**config.mk**
```make
export PLATFORM = ihp-sg13g2
export DESIGN_NAME = branch_pc_unit
export DESIGN_NICKNAME = d
export VERILOG_FILES = /design/src/rtl/branch_pc_unit.sv
export SDC_FILE = /design/constraint.sdc
export NUM_CORES = 1
export LEC_CHECK = 0
export BUFFER_PORTS_ARGS = -buffer_cell sg13g2_buf_4
export CAP_MARGIN = 0
export CORE_ASPECT_RATIO = 1.1
export CORE_MARGIN = 24
export CORE_UTILIZATION = 52
export CTS_CLUSTER_SIZE = 7
export DETAILED_ROUTE_END_ITERATION = 8
export GPL_ROUTABILITY_DRIVEN = 0
export PLACE_DENSITY = 0.81
export SYNTH_ARGS = -nofsm -noshare
export SYNTH_HDL_FRONTEND = slang
export SYNTH_SLANG_ARGS = --single-unit
```
**constraint.sdc**
```tcl
create_clock -name clk -period 1.55 [get_ports clk]
set_clock_uncertainty 0.1 [all_clocks]
set_input_delay 0.155 -clock clk [delete_from_list [all_inputs] [get_ports clk]]
set_output_delay 0.155 -clock clk [all_outputs]
set_load 0.01 [all_outputs]
```
**src/rtl/branch_pc_unit.sv**
```systemverilog
// branch_pc_unit: PC sequencing, branch/jump redirect, pipeline flush strobes,
// and a saturating taken-branch counter. Optional macro: BRANCH_DELAY_SLOT_EN.
// Ports:
//   clk, rst          - clock (rising edge) and asynchronous active-high reset
//   stall             - hazard hold request; PC keeps its value
//   br_valid, zero    - EX conditional branch present / condition true
//   br_target         - EX branch target
//   jump_valid        - ID holds j/jal/jr
//   jump_target       - ID jump target
//   pc, pc_plus4      - registered fetch address and pc+4 (mod 2^32)
//   fetch_valid       - IF output is a real instruction
//   flush_ifid/idex   - combinational pipeline-register clear strobes
//   taken_cnt         - saturating count of taken branches
module branch_pc_unit #(
  parameter logic [31:0] RESET_PC = 32'h0000_0000,
  parameter int          CNT_W    = 16
) (
  input  logic             clk,
  input  logic             rst,
  input  logic             stall,
  input  logic             br_valid,
  input  logic             zero,
  input  logic [31:0]      br_target,
  input  logic             jump_valid,
  input  logic [31:0]      jump_target,
  output logic [31:0]      pc,
  output logic [31:0]      pc_plus4,
  output logic             fetch_valid,
  output logic             flush_ifid,
  output logic             flush_idex,
  output logic [CNT_W-1:0] taken_cnt
);

  typedef enum logic [1:0] {
    S_BOOT,
    S_RUN,
    S_REDIR
  } state_t;

  state_t           r_state;
  logic [31:0]      r_pc;
  logic             r_fetch_valid;
  logic [CNT_W-1:0] r_cnt;

  logic             w_br_take;
  logic             w_jmp_take;
  logic [31:0]      w_pc_plus4;
  logic [31:0]      w_pc_next;

  // BOOT ignores every input. In REDIR, EX holds a flushed bubble,
  // except with delay slots, where the slot instruction may branch.
`ifdef BRANCH_DELAY_SLOT_EN
  assign w_br_take = br_valid & zero & (r_state != S_BOOT);
`else
  assign w_br_take = br_valid & zero & (r_state == S_RUN);
`endif

  // A jump alongside a taken branch is on the wrong path.
  assign w_jmp_take = jump_valid & ~w_br_take & (r_state == S_RUN);

  assign w_pc_plus4 = r_pc + 32'd4;

  always_comb begin
    w_pc_next = w_pc_plus4;
    if (w_br_take)
      w_pc_next = br_target;
    else if (w_jmp_take)
      w_pc_next = jump_target;
    else if (stall)
      w_pc_next = r_pc;
  end

`ifdef BRANCH_DELAY_SLOT_EN
  // Delay slot in ID survives a branch; IF holds the slot after a jump.
  assign flush_ifid = w_br_take;
  assign flush_idex = 1'b0;
`else
  assign flush_ifid = w_br_take | w_jmp_take;
  assign flush_idex = w_br_take;
`endif

  always_ff @(posedge clk or posedge rst) begin
    if (rst) begin
      r_state       <= S_BOOT;
      r_pc          <= RESET_PC;
      r_fetch_valid <= 1'b0;
      r_cnt         <= '0;
    end else begin
      unique case (r_state)
        S_BOOT: begin
          r_state       <= S_RUN;
          r_pc          <= RESET_PC;
          r_fetch_valid <= 1'b1;
        end
        S_RUN, S_REDIR: begin
          r_state       <= w_br_take ? S_REDIR : S_RUN;
          r_pc          <= w_pc_next;
          r_fetch_valid <= 1'b1;
        end
        default: begin
          r_state       <= S_BOOT;
          r_pc          <= RESET_PC;
          r_fetch_valid <= 1'b0;
        end
      endcase
      if (w_br_take && (r_cnt != {CNT_W{1'b1}}))
        r_cnt <= r_cnt + CNT_W'(1);
    end
  end

  assign pc          = r_pc;
  assign pc_plus4    = w_pc_plus4;
  assign fetch_valid = r_fetch_valid;
  assign taken_cnt   = r_cnt;

endmodule

```
==> results of run 1 <==
state kept, by name (all words and copies together) (netlist names):
signal       count
pc              32
taken_cnt       16
r_state          2
fetch_valid      1
power by group:
| group | total [mW] | switching [mW] | internal (mW) |
|---|---|---|---|
| registers | 2.24 | 0.153 | 2.08 |
| logic | 1.49 | 0.706 | 0.784 |
| clock network | 0.530 | 0.306 | 0.224 |
| total | 4.26 | 1.17 | 3.09 |
cell usage after synthesis (2+ instances only):
cell type,instances,area [um2]
mux2_1,4,72.6
buf_4,2,29.0
nand2_2,2,21.8
nand2_1,36,261
nor2b_1,2,18.1
nor3_1,12,109
buf_1,18,131
a221oi_1,14,203
or4_1,2,29.0
o21ai_1,44,399
a22oi_1,26,282
or2_1,8,72.6
inv_1,30,163
buf_8,2,47.2
nor4_2,3,65.3
buf_2,25,227
nand3_1,22,200
and3_1,3,38.1
nor2_1,20,145
nand4_1,16,174
nand2b_1,9,81.6
nor4_1,11,120
and4_1,9,131
xnor2_1,25,363
a21oi_1,17,154
a21o_1,12,152
nand3b_1,5,63.5
dfrbpq_1,51,2500
xor2_1,13,189
and2_1,13,118
repair_timing:
item                                    4_1_cts  5_1_grt
resized for setup                            38       24
pin swaps                                    27       33
endpoints found under the setup margin       25       48
endpoints found under the hold margin         1        1
cloned                                        0        0
hold buffers                                  1        1
setup buffers                                40       31
logic make-up (layout without fill, tap and decap cells):
kind of cell           count (synthesis)  count (layout)  synth area share
AO/OA/AOI/OAI                        113             113             0.181
XOR/XNOR                              38              38            0.0837
buffers and inverters                 78             328            0.0916
flip-flops                            51              51             0.379
multiplexers                           4               4            0.0110
AND/OR/NAND/NOR                      175             175             0.254
final cells by class:
class / instances / area, um2
repair buffers: 283 / 3450
multi-input cells: 330 / 3590
inverters: 31 / 172
flip-flops and latches: 51 / 2510
fillers: 478 / 2260
clock inverters: 5 / 27.2
clock buffers: 9 / 131
per-layer routing:
layer,GRT usage,share of wire,wire length [um],vias to the layer above
Metal4,0.00483,0.072,1550,2
Metal1,-,-,-,2164
Metal2,0.274,0.50,10800,2142
Metal5,0,0.00014,3,-
Metal3,0.165,0.43,9190,278
per-stage QoR:
step           TNS [ns]  hold WS, ns
5_1_grt           -6.18    -0.000184
4_1_cts           -2.08     0.000608
3_5_place_dp    -0.0237        0.188
3_3_place_gp          0        0.184
6_report          -4.02       0.0176
2_1_floorplan         0        0.179
worst min path at each step:
stage	from	to	depth (start not counted)
after floorplan	br_target[23]	pc[23]	2
after global placement	taken_cnt[5]	taken_cnt[5]	1
after detailed placement	taken_cnt[13]	taken_cnt[13]	1
after CTS	br_target[24]	pc[24]	3
after global routing	br_target[22]	pc[22]	3
final	br_target[22]	pc[22]	3
layout by cell type, fill, tap and decap left out, types with 3 or more instances in the layout:
cell type,synthesis,final
nand3_1,22,22
buf_4,2,168
nand4_1,16,16
nand2_2,2,7
a22oi_1,26,26
buf_2,25,27
nor4_2,3,8
and4_1,9,7
xor2_1,13,13
mux2_1,4,4
inv_1,30,34
a21oi_1,17,17
dfrbpq_1,51,46
a221oi_1,14,14
o21ai_1,44,44
a21o_1,12,12
nor4_1,11,6
nand2b_1,9,7
nor3_1,12,11
nand3b_1,5,5
xnor2_1,25,25
and2_1,13,13
dfrbpq_2,0,5
buf_1,18,84
and3_1,3,3
or2_1,8,8
nor2_1,20,19
nand2_1,36,31
buf_8,2,11
critical path, delay by kind of cell (launching register included):
kind            cells  cell delay (ns)
compound gates      1             0.15
buf+inv             5             0.43
flops               1             0.20
simple gates        3             0.52
==> summary.md, run 1 <==
| Metric | Value |
|---|---|
| Status | complete, but fails checks |
| Violated checks | negative setup slack |
| Reg2reg path depth | 9 |
| Core Util, Final | 0.814 |
| Startpoint types | flip-flop |
| # setup viols final | 27 |
| Antenna diode count | 0 |
| DRC | 0 |
| Avg WL per Cell | 30.4 um |
| Finished Layout Cells | 709 |
| Max Fanout on Critical Path | 2 |
| Avg Inst Size Synth | 14.4 um2 |
| # IOs | 153 |
| Fin. Hold Viols | 0 |
| Library cells used by synthesis | 33 |
| Fin. max-slew vios | 0 |
| Worst path required time | 1.29 ns |
| CTS Root Cell | buf_4 |
| Reg2reg end | pc[22] |
| Clock buffer depth | 2 |
| Slowest stage delay, CP | 0.20 ns |
| Clock latency on the worst-skew pair | 0.24 ns |
| Max-fanout violation count | 0 |
| Synth Register Bits | 51 |
| Maximum vdd ir drop | 8.80 mV |
| Detail Route Antenna Nets | 0 |
| First-pass DRT Iterations | 4 |
| Initial antenna violation count | 0 |
| Reg2reg start | pc[2] |
| Final net count | 776 |
| Final min period | 1.80 ns |
| Port bufs | 152 |
| Crit end category | output pin |
| Post-Syn Area | 6590 um2 |
| Num tapcells | 0 |
| TritonCTS buffer count | 9 |
| Hold WC Path Type | in2reg |
| Critical path endpoint | pc_plus4[24] |
| Initial Util | 0.543 |
| Max stage delay cell, worst path | dfrbpq_2 |
| Total number of vias | 4586 |
| CP Cell Sequence | buf_2, buf_8, and4_2, nand4_1, buf_1, buf_2, nor4_2, a21o_1, buf_8 |
| Final Power | 4.26 mW |
| Gate Count Post-Synth | 459 |
| Vias per Instance | 6.47 |
| Relative slew slack | 0.861 |
| RSZ-0062 raised after global routing | yes |
| Clock tree sinks | 51 |
| Sequential cell area fraction in the yosys report | 0.379 |
| Measured slew at the worst slew-check pin | 0.348 ns |
| Cell total after placement | 636 |
| Die Span Y | 166 um |
| Fin crit share | 1.16 |
| GRT Total Usage | 0.108 |
| Arr. time, crit path | 1.55 ns |
| Die ar. | 25800 um2 |
| Total gr overflow | 0 |
| DP HPWL | 16400 um |
| Placed inst area | 8950 um2 |
| R2R Setup Slk | -0.12 ns |
| Leakage | 233 nW |
| Total nets after synthesis | 529 |
| Worst setup margin | -0.253 ns |
| CP Class | reg2out |
| TritonCTS clock tree | built |
| Fin area | 9880 um2 |
| Core region area | 12100 um2 |
| Leading register cell type out of synthesis | dfrbpq_1 |
| Layout area overhead | 49.9% |
| Final wirelength | 21500 um |
| Worst-path clk slew | 0.06 ns |
| Dpl ws | -0.0216 ns |
| Total of max-cap violations | 0 |
| Vias in the first global route | 4380 |
| Largest net degree at the start of global routing | 9 |
| Crit. Startpoint | pc[4] |
| Peak Freq | 555 MHz |
| Share of layout cells above drive strength 1 | 0.333 |
| First-pass GRT wire length | 31500 um |
| Initial DRC count | 439 |
| Die X-Extent | 155 um |
| H-tree levels | 3 |
| Total number of yosys warnings | 1 |
| # rows | 30 |
| Pwr dens | 431 nW/um2 |
Note: power is estimated with default switching activity, not from simulation.
==> inputs of run 2 (changes only) <==
- CORE_MARGIN: 24 -> 22
- PLACE_DENSITY: 0.81 -> 0.8
==> summary.md, run 2 (synthesis results as in run 1) <==
| Metric | Value |
|---|---|
| Finished Layout Cells | 705 (-0.56%) |
| Metal4 wire length | 1490 um (-3.9%) |
| Max reg flops | 32 (unchanged) |
| Slowest stage delay, CP | 0.20 ns (about the same) |
| Port bufs | 152 (unchanged) |
| Core Util, Final | 0.778 (-0.0358) |
| CP Cell Sequence | nand4_1, buf_2, nor4_2, buf_4, buf_1, buf_1, nand4_1, xnor2_1, buf_4 |
| Fillers | 538 (+13%) |
| Internal power | 3.08 mW (-0.38%) |
| Sequential cell area | 2510 um2 (+0.14%) |
| Commonest non-fill, non-tap cell in the layout | buf_4 |
| Final min period | 1.79 ns (-0.0145 ns) |
| Num tapcells | 0 (unchanged) |
| Sw power | 1.15 mW (-1.6%) |
| Leakage | 257 nW (+9.9%) |
| Die ar. | 24500 um2 (-4.9%) |
| Startpoint types | flip-flop |
| Fin. max-slew vios | 0 (unchanged) |
| Status | complete, but fails checks |
| Maximum vdd ir drop | 5.32 mV (-40%) |
| Max stage delay cell, worst path | dfrbpq_1 |
| Comb pwr share | 0.345 (-0.005) |
| # setup viols final | 25 (-7.4%) |
| Largest net degree at the start of global routing | 9 (unchanged) |
| DRC | 0 (unchanged) |
| Hold WC Path Type | in2reg |
| First-pass GRT wire length | 30500 um (-3.4%) |
| GRT Total Usage | 0.110 (+0.00231) |
| Final net count | 772 (-0.52%) |
| Antenna diode count | 0 (unchanged) |
| Crit end category | output pin |
| Vias in the first global route | 4257 (-2.8%) |
| Worst path required time | 1.29 ns (about the same) |
| Most frequent cells in the layout | 167 x buf_4, 92 x buf_1, 44 x o21ai_1, 44 x dfrbpq_1, 34 x inv_1 |
| Die X-Extent | 151 um (-2.6%) |
| Switching Share | 0.271 (-0.00242) |
| Dpl ws | -0.000782 ns (+0.0209 ns) |
| Initial DRC count | 304 (-31%) |
| Setup TNS | -2.47 ns (+1.55 ns) |
| First-pass DRT Iterations | 5 (+1) |
| Share of layout cells above drive strength 1 | 0.323 (-0.00946) |
| Detail Route Antenna Nets | 0 (unchanged) |
| Clock tree sinks | 51 (unchanged) |
| TritonCTS buffer count | 9 (unchanged) |
| Pwr dens | 433 nW/um2 (+0.51%) |
| Total number of vias | 4460 (-2.7%) |
| Vias per Instance | 6.33 (-2.2%) |
| Reg power frac | 0.531 (+0.006) |
| Worst setup margin | -0.239 ns (+0.0145 ns) |
| Peak Freq | 559 MHz (+0.81%) |
| CTS Root Cell | buf_4 |
| Relative slew slack | 0.865 (+0.00399) |
| Fin. Hold Viols | 0 (unchanged) |
| Clock latency on the worst-skew pair | 0.24 ns (about the same) |
| # rows | 31 (+3.3%) |
| Area occupied by multi-input gates | 3590 um2 (+0.15%) |
| Avg WL per Cell | 29.5 um (-2.7%) |
| Initial antenna violation count | 0 (unchanged) |
| Total of max-cap violations | 0 (unchanged) |
| Die Span Y | 162 um (-2.4%) |
| TritonCTS clock tree | built |
| Fin crit share | 1.15 (-0.00935) |
| Max-fanout violation count | 0 (unchanged) |
| Max Fanout on Critical Path | 6 (+4) |
| DRT Metal2 WL | 10400 um (-3.2%) |
| Worst-path clk slew | 0.05 ns (about the same) |
| Cell total after placement | 638 (+0.31%) |
| H-tree levels | 3 (unchanged) |
| Measured slew at the worst slew-check pin | 0.338 ns (-0.0100 ns) |
| Clock buffer depth | 2 (unchanged) |
| Core region area | 12500 um2 (+3.3%) |
| Metal3 WL post-DR | 8890 um (-3.2%) |
| RSZ-0062 raised after global routing | yes |
| Final wirelength | 20800 um (-3.3%) |
| # IOs | 153 (unchanged) |
| Total gr overflow | 0 (unchanged) |
| Clk network pwr share | 0.124 (about the same) |
| Layout area overhead | 48.0% |
| Violated checks | negative setup slack |
| CP Class | reg2out |
| Arr. time, crit path | 1.53 ns (-0.02 ns) |
| DP HPWL | 16300 um (-0.33%) |
| Initial Util | 0.526 (-0.0175) |
[run 2: cell types whose count changed in the layout (fill, tap and decap cells not counted), moves of 2 or more]
| cell | previous run | this run |
|---|---|---|
| buf_8 | 11 | 7 |
| nand2_1 | 31 | 29 |
| nand2_2 | 7 | 9 |
| buf_1 | 84 | 92 |
| nand2b_2 | 2 | 0 |
| nand2b_1 | 7 | 9 |
| dlygate4sd3_1 | 2 | 0 |
| buf_2 | 27 | 22 |
| dfrbpq_1 | 46 | 44 |
| dfrbpq_2 | 5 | 7 |
[run 2: worst paths after layout]
check,start,to,slack (ns),depth (start not counted)
min,br_target[22],pc[22],0.02,3
max reg2reg,pc[14],pc[21],-0.18,14
min reg2reg,taken_cnt[5],taken_cnt[5],0.20,1
max in group asynchronous,rst,pc[6],0.74,4
min in group asynchronous,rst,pc[23],0.20,2
max,pc[14],pc_plus4[31],-0.24,9
[run 2: power by group through the flow]
stage,clock network (mW),logic [mW],registers (mW)
6_report,0.525,1.46,2.24
5_1_grt,0.578,1.57,2.26
4_1_cts,0.530,1.40,2.22
3_5_place_dp,0,1.38,2.25
3_3_place_gp,0,1.35,2.24
2_1_floorplan,0,0.595,2.26
[run 2: metal layers]
layer / GRT usage / vias up / share of wire
Metal1: - / 2147 / -
Metal2: 0.289 / 2087 / 0.50
Metal3: 0.162 / 226 / 0.43
Metal4: 0.00912 / 0 / 0.072
Metal5: 0 / - / 0
[run 2: repair_timing]
item / in CTS / in global routing
endpoints found under the setup margin: 26 / 39
setup buffers: 35 / 22
pin swaps: 22 / 27
gates resized for setup: 22 / 36
hold buffers: 0 / 0
[run 2: layout make-up]
type	instances	share of cell area
Multi-Input combinational cell	330	0.368
Timing Repair Buffer	279	0.341
Sequential cell	51	0.257
Inverter	31	0.0177
Clock buffer	9	0.0134
Clock inverter	5	0.00279
[run 2: metrics by stage]
stage               hold WS, ns  cell area, um2  power (mW)
floorplan                 0.179            6590        2.86
global placement          0.186            8910        3.59
detailed placement        0.187            8910        3.63
CTS                      0.0154            9460        4.16
global route             0.0126            9760        4.41
finish                   0.0193            9760        4.23
[run 2: critical path, delay by kind of cell, from the launching register on]
family | cells | cell delay [ns]
xor+xnor | 1 | 0.12
flops | 1 | 0.20
buf+inv | 5 | 0.57
simple gates | 3 | 0.42
==> inputs of run 3 (changes only) <==
- ABC_AREA: not set -> 1
- CORE_ASPECT_RATIO: 1.1 -> 0.75
- CORE_UTILIZATION: 52 -> 49
- PLACE_DENSITY: 0.8 -> 0.79
- SLEW_MARGIN: not set -> 20
==> summary.md, run 3 <==
| Metric | Value |
|---|---|
| Status | complete, but fails checks |
| Violated checks | negative setup slack |
| Port bufs | 152 (unchanged) |
| Layout area overhead | 69.2% |
| Die X-Extent | 167 um (+10%) |
| Num tapcells | 0 (unchanged) |
| Final net count | 769 (-0.39%) |
| Reg2reg path depth | 21 (+7) |
| TritonCTS buffer count | 9 (unchanged) |
| Avg WL per Cell | 28.7 um (-3.0%) |
| Fin. Hold Viols | 0 (unchanged) |
| Metal4 GRT Util | 0.00689 (-0.00224) |
| Cell taking the most area after synthesis | dfrbpq_1 |
| Vias per Instance | 5.94 (-6.0%) |
| Worst path required time | 1.29 ns (about the same) |
| Worst-path clk slew | 0.06 ns (about the same) |
| Final wirelength | 20200 um (-3.1%) |
| Max-fanout violation count | 0 (unchanged) |
| Die Span Y | 136 um (-16%) |
| Maximum vdd ir drop | 15.2 mV (+180%) |
| Initial Util | 0.500 (-0.0257) |
| DP HPWL | 15300 um (-6.3%) |
| Peak Freq | 397 MHz (-29%) |
| Final min period | 2.52 ns (+0.729 ns) |
| Total gr overflow | 0 (unchanged) |
| Comb pwr share | 0.527 (+0.182) |
| GRT Total Usage | 0.118 (+0.00755) |
| First-pass DRT Iterations | 4 (-1) |
| Max reg flops | 32 (unchanged) |
| Antenna diode count | 0 (unchanged) |
| Synth cell count leaders | 66 x inv_1, 55 x a21oi_1, 51 x dfrbpq_1, 39 x nand2_1, 28 x o21ai_1 |
| Share of layout cells above drive strength 1 | 0.364 (+0.0402) |
| Fillers | 399 (-26%) |
| Max Fanout on Critical Path | 5 (-1) |
| Total number of yosys warnings | 1 (unchanged) |
| Top cells by area, synth | dfrbpq_1 45%, a21oi_1 9.0%, xnor2_1 6.8%, inv_1 6.5%, a22oi_1 5.3% |
| Arr. time, crit path | 2.26 ns (+0.73 ns) |
| Synth top area share | 0.450 (+0.0711) |
| RSZ-0062 raised after global routing | yes |
| Pwr dens | 743 nW/um2 (+72%) |
| Hold path start | jump_target[0] |
| Hold WC Path Type | in2reg |
| Hold WS | 0.0175 ns (-0.00183 ns) |
| Relative slew slack | 0.900 (+0.0346) |
| Total of max-cap violations | 0 (unchanged) |
| Core region area | 11100 um2 (-11%) |
| Fin. max-slew vios | 0 (unchanged) |
| Metal2 Track Usage GR | 0.318 (+0.0283) |
| Clk network pwr share | 0.080 (-0.044) |
| Initial antenna violation count | 0 (unchanged) |
| Count leader, synth | inv_1 |
| Clock tree sinks | 51 (unchanged) |
| Most frequent cells in the layout | 164 x buf_4, 125 x buf_1, 62 x inv_1 |
| TritonCTS clock tree | built |
| Switching Share | 0.357 (+0.0854) |
| Library cells used by synthesis | 23 (-30%) |
| Fin area | 9390 um2 (-3.8%) |
| Clock latency on the worst-skew pair | 0.24 ns (about the same) |
| Internal power | 4.49 mW (+46%) |
| Fin crit share | 1.62 (+0.470) |
| Die ar. | 22700 um2 (-7.4%) |
| # IOs | 153 (unchanged) |
| Startpoint types | flip-flop |
| Measured slew at the worst slew-check pin | 0.251 ns (-0.0868 ns) |
| Gate Count Post-Synth | 393 (-14%) |
| Leading register cell type out of synthesis | dfrbpq_1 |
| CTS Root Cell | buf_4 |
| Sequential cell area fraction in the yosys report | 0.450 (+0.0711) |
| Largest net degree at the start of global routing | 9 (unchanged) |
| Worst setup margin | -0.968 ns (-0.729 ns) |
| Dpl ws | -0.678 ns (-0.677 ns) |
| Sw power | 2.49 mW (+120%) |
| Clock buffer depth | 2 (unchanged) |
| Vias in the first global route | 4030 (-5.3%) |
| Synth Register Bits | 51 (unchanged) |
| Post-Syn Area | 5550 um2 (-16%) |
| Setup TNS | -28.47 ns (-26.00 ns) |
| Placed inst area | 8460 um2 (-5.1%) |
| CP Class | reg2out |
| Min-Delay Path Depth | 3 (unchanged) |
| Total number of vias | 4185 (-6.2%) |
| DRC | 0 (unchanged) |
| Reg power frac | 0.393 (-0.138) |
| Detail Route Antenna Nets | 0 (unchanged) |
| # rows | 24 (-23%) |
| Initial DRC count | 279 (-8.2%) |
| H-tree levels | 3 (unchanged) |
| Crit. Startpoint | pc[3] |
| First-pass GRT wire length | 29800 um (-2.1%) |
| Reg2reg start | pc[3] |
| Leakage | 200 nW (-22%) |
| Commonest non-fill, non-tap cell in the layout | buf_4 |
| Total nets after synthesis | 463 (-12%) |
| GR Layer Usage Metal3 | 0.170 (+0.00844) |
| GR peak layer | Metal2 |
| Crit end category | output pin |
| Avg Inst Size Synth | 14.1 um2 (-1.7%) |
| # setup viols final | 57 (+130%) |
run 3: power groups by stage:
stage          registers [mW]  logic (mW)  clock network (mW)
2_1_floorplan            2.82        1.29                   0
3_3_place_gp             2.70        3.22                   0
3_5_place_dp             2.73        3.29                   0
4_1_cts                  2.71        3.47               0.552
5_1_grt                  2.78        3.95               0.605
6_report                 2.74        3.68               0.559
run 3: metal layers:
metal | vias up | wire (um)
Metal1 | 1977 | -
Metal2 | 1968 | 10200
Metal3 | 238 | 8520
Metal4 | 2 | 1470
Metal5 | - | 10
run 3: area by class of cell:
cell class                      count  area, um2  area share
Multi-Input combinational cell    261       2750       0.292
Clock inverter                      5       27.2     0.00290
Inverter                           66        376      0.0400
Timing Repair Buffer              310       3590       0.382
Clock buffer                       11        145      0.0155
Sequential cell                    51       2510       0.268
run 3: logic make-up after synthesis:
family	after synthesis	synth area share
compound gates	122	0.216
simple gates	108	0.169
buf+inv	81	0.0843
flops	51	0.450
xor+xnor	31	0.0811
run 3: timing repair:
item,4_1_cts,5_1_grt
resized for setup,32,34
hold endpoints to repair,0,1
endpoints found under the setup margin,51,67
setup buffers,107,27
pin swaps,22,23
hold buffers,0,1
run 3: worst paths after layout:
check                                 to  slack [ns]
max in group asynchronous  taken_cnt[15]        0.88
hold reg to reg            taken_cnt[13]        0.21
setup reg to reg                  pc[21]       -0.93
setup / recovery            pc_plus4[30]       -0.97
hold / removal                     pc[0]        0.02
min in group asynchronous         pc[10]        0.26
run 3: stage by stage:
| step | power (mW) | cells | util |
|---|---|---|---|
| 3_5_place_dp | 6.02 | 621 | 0.762 |
| 3_3_place_gp | 5.92 | 621 | 0.762 |
| 6_report | 6.98 | 704 | 0.846 |
| 2_1_floorplan | 4.12 | 393 | - |
| 4_1_cts | 6.73 | 709 | 0.834 |
| 5_1_grt | 7.33 | 704 | 0.846 |
run 3: worst max-delay path, cell delays in order, from the launching register on:
cell,delay (ns)
dfrbpq_2,0.21
nand2_2,0.07
nor3_2,0.09
nand4_1,0.17
nor3_2,0.13
nand4_1,0.19
nor3_2,0.12
nand4_1,0.17
nor3_2,0.13
nand4_1,0.12
buf_2,0.11
nor3_2,0.16
nand3_1,0.13
nand2_1,0.07
nand2_1,0.06
buf_4,0.08
